File: src/rtl/fetch_seq_if.sv
// ---------------------------------------------------------------------------
// fetch_seq_if
//   Bundles the fetch sequencer's memory-side and control-side signals.
//
//   Memory side : imem_req/imem_addr (out), imem_ack/imem_rdata (in)
//   Ctrl side   : ir/ir_valid (out), ir_ready, br_taken, br_addr, halt (in)
//   Status      : pc, busy, fault (out)
//
//   modport master : the fetch sequencer
//   modport slave  : memory + control unit
// ---------------------------------------------------------------------------
interface fetch_seq_if #(
  parameter int PC_W = 16
);
  logic            imem_req;
  logic [PC_W-1:0] imem_addr;
  logic            imem_ack;
  logic [31:0]     imem_rdata;
  logic [31:0]     ir;
  logic            ir_valid;
  logic            ir_ready;
  logic            br_taken;
  logic [PC_W-1:0] br_addr;
  logic            halt;
  logic [PC_W-1:0] pc;
  logic            busy;
  logic            fault;

  modport master (
    output imem_req, imem_addr, ir, ir_valid, pc, busy, fault,
    input  imem_ack, imem_rdata, ir_ready, br_taken, br_addr, halt
  );

  modport slave (
    input  imem_req, imem_addr, ir, ir_valid, pc, busy, fault,
    output imem_ack, imem_rdata, ir_ready, br_taken, br_addr, halt
  );
endinterface

File: src/rtl/fetch_seq.sv
// ---------------------------------------------------------------------------
// fetch_seq
//   Instruction-fetch sequencer. Owns the PC, fetches one word at a time over
//   a req/ack handshake, holds it in the instruction register until the
//   control unit consumes it, then applies an optional branch redirect and
//   either refetches or halts. A request left unacknowledged too long puts
//   the block into a sticky FAULT state.
//
//   Ports:
//     clk    : clock, all state changes on rising edge
//     rst_f  : synchronous active-high reset
//     bus    : fetch_seq_if.master (memory handshake, ir handshake, status)
//
//   Parameters:
//     PC_W     : PC / address width
//     RESET_PC : PC loaded on reset
//     TIMEOUT  : wait-counter value at which an unacked request faults
// ---------------------------------------------------------------------------
module fetch_seq #(
  parameter int          PC_W     = 16,
  parameter logic [15:0] RESET_PC = 16'h0000,
  parameter int          TIMEOUT  = 15
) (
  input  logic          clk,
  input  logic          rst_f,
  fetch_seq_if.master   bus
);

  typedef enum logic [2:0] {
    S_IDLE   = 3'd0,
    S_REQ    = 3'd1,
    S_HOLD   = 3'd2,
    S_HALTED = 3'd3,
    S_FAULT  = 3'd4
  } state_t;

  localparam logic [7:0]      TIMEOUT_C  = 8'(TIMEOUT);
  localparam logic [PC_W-1:0] RESET_PC_C = PC_W'(RESET_PC);

  state_t          state_q, state_d;
  logic [PC_W-1:0] pc_q, pc_d;
  logic [31:0]     ir_q, ir_d;
  logic            ir_valid_q, ir_valid_d;
  logic            fault_q, fault_d;
  logic [7:0]      wait_cnt_q, wait_cnt_d;

  logic            consume;

  // ir_valid_q is only ever set in HOLD, so this is the consume cycle.
  assign consume = ir_valid_q & bus.ir_ready;

  always_ff @(posedge clk) begin
    if (rst_f) begin
      state_q    <= S_IDLE;
      pc_q       <= RESET_PC_C;
      ir_q       <= 32'h0;
      ir_valid_q <= 1'b0;
      fault_q    <= 1'b0;
      wait_cnt_q <= 8'd0;
    end else begin
      state_q    <= state_d;
      pc_q       <= pc_d;
      ir_q       <= ir_d;
      ir_valid_q <= ir_valid_d;
      fault_q    <= fault_d;
      wait_cnt_q <= wait_cnt_d;
    end
  end

  always_comb begin
    state_d    = state_q;
    pc_d       = pc_q;
    ir_d       = ir_q;
    ir_valid_d = ir_valid_q;
    fault_d    = fault_q;
    wait_cnt_d = wait_cnt_q;

    unique case (state_q)
      S_IDLE: begin
        wait_cnt_d = 8'd0;
        state_d    = S_REQ;
      end

      S_REQ: begin
        // An ack arriving on the timeout cycle still wins over the fault.
        if (bus.imem_ack) begin
          ir_d       = bus.imem_rdata;
          ir_valid_d = 1'b1;
          pc_d       = pc_q + 1'b1;
          wait_cnt_d = 8'd0;
          state_d    = S_HOLD;
        end else if (wait_cnt_q == TIMEOUT_C) begin
          fault_d = 1'b1;
          state_d = S_FAULT;
        end else begin
          wait_cnt_d = wait_cnt_q + 8'd1;
        end
      end

      S_HOLD: begin
        if (consume) begin
          ir_valid_d = 1'b0;
          if (bus.br_taken) begin
            pc_d = bus.br_addr;
          end
          // Halt wins over refetch, but a simultaneous branch still lands.
          state_d = bus.halt ? S_HALTED : S_REQ;
        end
      end

      S_HALTED: begin
        ir_valid_d = 1'b0;
      end

      S_FAULT: begin
        ir_valid_d = 1'b0;
      end

      default: begin
        state_d = S_IDLE;
      end
    endcase
  end

  assign bus.imem_req  = (state_q == S_REQ);
  assign bus.imem_addr = pc_q;
  assign bus.ir        = ir_q;
  assign bus.ir_valid  = ir_valid_q;
  assign bus.pc        = pc_q;
  assign bus.busy      = (state_q == S_REQ) || (state_q == S_HOLD);
  assign bus.fault     = fault_q;

endmodule

File: src/flat_wrapper.sv
// flat-port wrapper written by rule: the top's interface ports become plain ports
module fetch_seq_flat 
#(
  parameter int          PC_W     = 16,
  parameter logic [15:0] RESET_PC = 16'h0000,
  parameter int          TIMEOUT  = 15
)
  (clk, rst_f, bus_imem_req, bus_imem_addr, bus_ir, bus_ir_valid, bus_pc, bus_busy, bus_fault, bus_imem_ack, bus_imem_rdata, bus_ir_ready, bus_br_taken, bus_br_addr, bus_halt);
  fetch_seq_if #(.PC_W(PC_W)) bus_i ();
  input  logic clk;
  input  logic rst_f;
  output wire logic [$bits(bus_i.imem_req)-1:0] bus_imem_req;
  output wire logic [$bits(bus_i.imem_addr)-1:0] bus_imem_addr;
  output wire logic [$bits(bus_i.ir)-1:0] bus_ir;
  output wire logic [$bits(bus_i.ir_valid)-1:0] bus_ir_valid;
  output wire logic [$bits(bus_i.pc)-1:0] bus_pc;
  output wire logic [$bits(bus_i.busy)-1:0] bus_busy;
  output wire logic [$bits(bus_i.fault)-1:0] bus_fault;
  input wire logic [$bits(bus_i.imem_ack)-1:0] bus_imem_ack;
  input wire logic [$bits(bus_i.imem_rdata)-1:0] bus_imem_rdata;
  input wire logic [$bits(bus_i.ir_ready)-1:0] bus_ir_ready;
  input wire logic [$bits(bus_i.br_taken)-1:0] bus_br_taken;
  input wire logic [$bits(bus_i.br_addr)-1:0] bus_br_addr;
  input wire logic [$bits(bus_i.halt)-1:0] bus_halt;
  assign bus_imem_req = bus_i.imem_req;
  assign bus_imem_addr = bus_i.imem_addr;
  assign bus_ir = bus_i.ir;
  assign bus_ir_valid = bus_i.ir_valid;
  assign bus_pc = bus_i.pc;
  assign bus_busy = bus_i.busy;
  assign bus_fault = bus_i.fault;
  assign bus_i.imem_ack = bus_imem_ack;
  assign bus_i.imem_rdata = bus_imem_rdata;
  assign bus_i.ir_ready = bus_ir_ready;
  assign bus_i.br_taken = bus_br_taken;
  assign bus_i.br_addr = bus_br_addr;
  assign bus_i.halt = bus_halt;
  fetch_seq #(.PC_W(PC_W), .RESET_PC(RESET_PC), .TIMEOUT(TIMEOUT)) u_core (.clk(clk), .rst_f(rst_f), .bus(bus_i));
endmodule
File: config.mk
export PLATFORM = asap7
export DESIGN_NAME = fetch_seq_flat
export DESIGN_NICKNAME = d
export VERILOG_FILES = /design/src/rtl/fetch_seq_if.sv /design/src/rtl/fetch_seq.sv /design/src/flat_wrapper.sv
export SDC_FILE = /design/constraint.sdc
export NUM_CORES = 1
export LEC_CHECK = 0
export BUFFER_PORTS_ARGS = -buffer_cell BUFx2_ASAP7_75t_R
export CORE_UTILIZATION = 34
export CORNER = TC
export CTS_CLUSTER_DIAMETER = 8
export CTS_CLUSTER_SIZE = 25
export DETAILED_ROUTE_END_ITERATION = 10
export RECOVER_POWER = 50
export SLEW_MARGIN = 40
export SYNTH_ARGS = -nofsm -noshare
export SYNTH_HDL_FRONTEND = slang
export SYNTH_SLANG_ARGS = --single-unit
File: constraint.sdc
# times in ps, capacitances in fF
create_clock -name clk -period 720 [get_ports clk]
set_input_delay 108 -clock clk [delete_from_list [all_inputs] [get_ports clk]]
set_output_delay 108 -clock clk [all_outputs]
set_load 5 [all_outputs]
Word-level counts from Yosys, hierarchy flattened
Cells that the tools add are included.
- add/subtract/negate cells: 2
- equal/unequal tests: 10
- muxes and demuxes: 15
- bitwise operators: 3
- reductions and logical operators: 12
- operators with widths (kind ; count):
    2-to-1 mux 16 bit ; 3
    case mux 16 bit (2 select lines) ; 1
    adder 16 x 1 -> 16 bit, second input constant ; 1
    2-to-1 mux 8 bit ; 2
    case mux 8 bit (2 select lines) ; 1
    case mux 3 bit (4 select lines) ; 1
    2-to-1 mux 3 bit ; 3
    AND reduction 3 bit ; 3
    adder 8 x 1 -> 8 bit, second input constant ; 1
    equality test 8 x 4 -> 1 bit, second input constant ; 1
    equality test 3 x 2 -> 1 bit, second input constant ; 2
    inequality test 2 x 1 -> 1 bit, second input constant ; 2
    AND reduction 2 bit ; 2
    AND reduction 4 bit ; 1
    nonzero test 2 bit ; 2
    equality test 3 x 1 -> 1 bit, second input constant ; 1
    equality test 3 bit, second input constant ; 1
    zero test 3 bit ; 1
    inequality test 3 x 1 -> 1 bit, second input constant ; 1
    inequality test 3 bit, second input constant ; 1
    case mux 1 bit (3 select lines) ; 1
    nonzero test 3 bit ; 1
    2-to-1 mux 1 bit ; 2
    2-to-1 mux 2 bit ; 1
    other kinds (5) ; 6
- bits in registers: 61
- bits of input ports: 54
- output and inout bits: 68
- logic and storage cells: 48

Logic depth before layout (Yosys ltp)
- word-level depth: 4
- gate-level depth with buffers: 8

Worst setup path before layout
Ideal clock, no wire load.
- kind: register to output
- start: reg u_core.state_q[1]
- end: out bus_busy
- data arrival time: 219.0 ps
- required time: 612.0 ps
- slack: 393.0 ps
- cell stages (with the launch flop): 6
- buffers on the path: 2
- path through: DFFHQNx1 INVx1 AND3x1 BUFx2 BUFx2 OR2x2
- longest elaborated chain between the ends: 2
- elaborated cells between the ends (all ways): 3
- ends and longest elaborated chain (what ; line ; text):
    from (decl) ; fetch_seq.sv:40 ; state_t state_q, state_d;
    from (signal assigned) ; fetch_seq.sv:61 ; state_q <= state_d;
    equality test 3 x 1 -> 1 bit / equality test 3 x 2 -> 1 bit (equally long branches) ; fetch_seq.sv:130 ; assign bus.busy = (state_q == S_REQ) || (state_q == S_HOLD);
    logical OR 1 bit (*) ; fetch_seq.sv:130 ;
    to (decl) ; flat_wrapper.sv:17 ; output wire logic [$bits(bus_i.busy)-1:0] bus_busy;
Mark *: on every way between the ends. The rest lies on a longest branch, timed or not.

Worst setup path after layout
Same ends and word-level chain as after synthesis.

==> qor.yml <==
worstSetupPathType: "reg -> out"
drt_pass1_iterations: 4
clockBufferDepth: 2
ff2ff_setup_slack_ps: 331
fin_nets: 538
hold_viol: 0
setup_viol: 0
dr_total_vias: 3761
ys_ff_latch: 61
skew_ps: 4.58
reg2reg_depth: 5
ys_top_cells_by_count: "65 x INVx1, 61 x DFFHQNx1, 47 x NAND2x1"
holdCritPathClass: "reg -> reg"
postSynthCellCount: 387
max_freq_mhz: 2570
crit_required_ps: 612
ys.flop_type: "DFFHQNx1"
drv_slew: 0
clk_pin_slew_ps: 20
fin_crit_sh_pct: 54.1
io_buffers: 121
outcome: "finished, final reports clean"
crit_fanout: 9
syn2layout_area_growth_pct: 24.0
nFillCells: 677
cts_setup_buffers: 0
grt_first_pass_wirelength_microns: 1590
reg2reg_from: "u_core.state_q[0]"
drt_iter0_drc: 42
yosys.cell_count.top_type: "INVx1"
stdcell_count: 573
max_slew_margin_pct: 8.96
min_from: "u_core.wait_cnt_q[3]"
cpPeakStageDelay_ps: 74
yosys_warnings: 1
cts_hold_buf: 0
p_leak_nw: 53.7
avgViaCountPerCell: 6.56
io-pin-count: 122
slowest_stage: "DFFHQNx1"
ys_types: 25
num_antenna_cells: 0
ctsResizeCount: 0
fin_util_pct: 43.4
setup.worst_path.start_class: "register"
htreeDepth: 3
cap_violations: 0
worst_pin_slew_ps: 291
async_flop_share_pct: 0
avgSynthCellArea_sq_um: 0.118
dieWidth_microns: 13.6
wl_m2_microns: 423
yosysSeqAreaShare_pct: 38.8
fin_crit_ps: 390
worstSetupEndpointType: "primary output"
worstPathArrival_ps: 282
insertion_delay_ps: 61
synth_fp_nets: 441
cts_tree: "built"
die-height_microns: 13.6
crit_end: "bus_busy"
totalNegativeSetupSlack_ps: 0
globalRoute.totalOverflow: 0
crit_chain: "INVx1 -> AND3x1 -> OR2x2 -> BUFx2"
fp.coreArea_sq_um: 131
critPathLaunch: "u_core.state_q[1]"
grt_use_total_pct: 6.71
yosys.area.top_type: "DFFHQNx1"
initial_core_util_pct: 35.0
dp_cells: 555
root_buffer: "BUFx4"
rsz0062_at_grt: "no"
gp_congestion: 0.574
drive_above_1_share_pct: 41.7
wl_m4_microns: 130
grt_max_degree: 68
drc_errors: 0
synth_area_leaders: "DFFHQNx1 39%, OA211x2 10%, NAND2x1 9.0%, INVx1 6.2%, BUFx2 5.6%"
grt_pass1_vias: 3520
m3_length_microns: 413
synth_top_area_share_pct: 38.8
vdd_drop_max_mv: 1.59
syn_area_sq_um: 45.9
wl_per_cell_microns: 1.80
cts-buffers-inserted: 9
routed_wl_microns: 1030
rows: 42
r2r_end: "u_core.bus.imem_addr[10]"
power.density_mw_per_mm2: 7760
hpwl_microns: 765
ant_nets: 0
clock_sinks: 61
design.die.area_sq_um: 185
-- layout by cell type (no fill, tap or decap), drive strengths merged --
| cell | instances |
|---|---|
| AND2 | 9 |
| AND3 | 5 |
| AND5 | 1 |
| AO21 | 29 |
| AO22 | 2 |
| AO221 | 2 |
| AO32 | 13 |
| AOI21 | 9 |
| AOI221 | 1 |
| BUF | 140 |
| DFFHQN | 61 |
| INV | 67 |
| NAND2 | 48 |
| NOR2 | 7 |
| NOR3 | 1 |
| OA21 | 4 |
| OA211 | 40 |
| OAI21 | 11 |
| OR2 | 6 |
| OR3 | 21 |
| OR4 | 10 |
| OR5 | 2 |
-- flip-flops by register name, summed over array words and instances, names as in the netlist --
name / cells
u_core.bus.ir: 32
u_core.state_q: 3
u_core.bus.imem_addr: 16
u_core.bus.ir_valid: 1
u_core.bus.fault: 1
u_core.wait_cnt_q: 8
-- power breakdown --
| group | switching [W] | internal, W | total, W |
|---|---|---|---|
| combinational | 0.000119 | 0.0000886 | 0.000208 |
| sequential | 0.0000190 | 0.000137 | 0.000156 |
| clock | 0.0000362 | 0.0000414 | 0.0000776 |
| total | 0.000174 | 0.000267 | 0.000441 |
-- critical path, delay by kind of cell, from the launching register on --
kind          cells  cell delay [ps]
buf+inv           2               55
flops             1               74
simple gates      2               91
-- worst min path at each step --
stage | cells after the start | slack (ps) | to
5_1_grt | 1 | 60 | u_core.wait_cnt_q[3]
3_3_place_gp | 1 | 58 | u_core.wait_cnt_q[3]
3_5_place_dp | 1 | 58 | u_core.wait_cnt_q[3]
4_1_cts | 1 | 58 | u_core.wait_cnt_q[3]
2_1_floorplan | 1 | 56 | u_core.wait_cnt_q[3]
6_report | 1 | 58 | u_core.wait_cnt_q[3]
-- kinds of logic after synthesis --
logic type / count (synthesis) / share of synthesized area [%]
AOI/OAI and AO/OA: 111 / 26.6
buffers and inverters: 105 / 12.7
and+or+nand+nor: 110 / 21.8
DFF: 61 / 38.8
-- final cells by class --
type                       count  area [sq um]  area share [%]
timing repair buffer         126          9.77            17.2
clock buffer                  14          1.63            2.87
sequential                    61          17.8            31.3
tap                           84          2.45            4.31
multi-input combinational    221          22.2            39.1
clock inverter                 2         0.146           0.256
inverter                      65          2.84            5.00
-- stage by stage --
step	worst slack [ps]	hold slack [ps]	instance area [sq um]	power [W]
3_5_place_dp	283	58.1	54.5	0.000363
2_1_floorplan	393	55.6	45.9	0.000326
5_1_grt	319	59.8	56.9	0.000458
3_3_place_gp	284	57.8	54.2	0.000360
6_report	330	57.9	56.9	0.000441
4_1_cts	295	58.3	56.3	0.000439
-- metal layers --
| metal | GRT usage (%) | share of wire, % | up-vias |
|---|---|---|---|
| M2 | 15.8 | 41 | 1943 |
| M4 | 3.21 | 13 | 64 |
| M3 | 11.0 | 40 | 260 |
| M6 | 0 | 0 | 0 |
| M1 | - | - | 1494 |
| M7 | 0 | 0 | - |
| M5 | 3.40 | 6.4 | 0 |
Note: power is estimated with default switching activity, not from simulation.
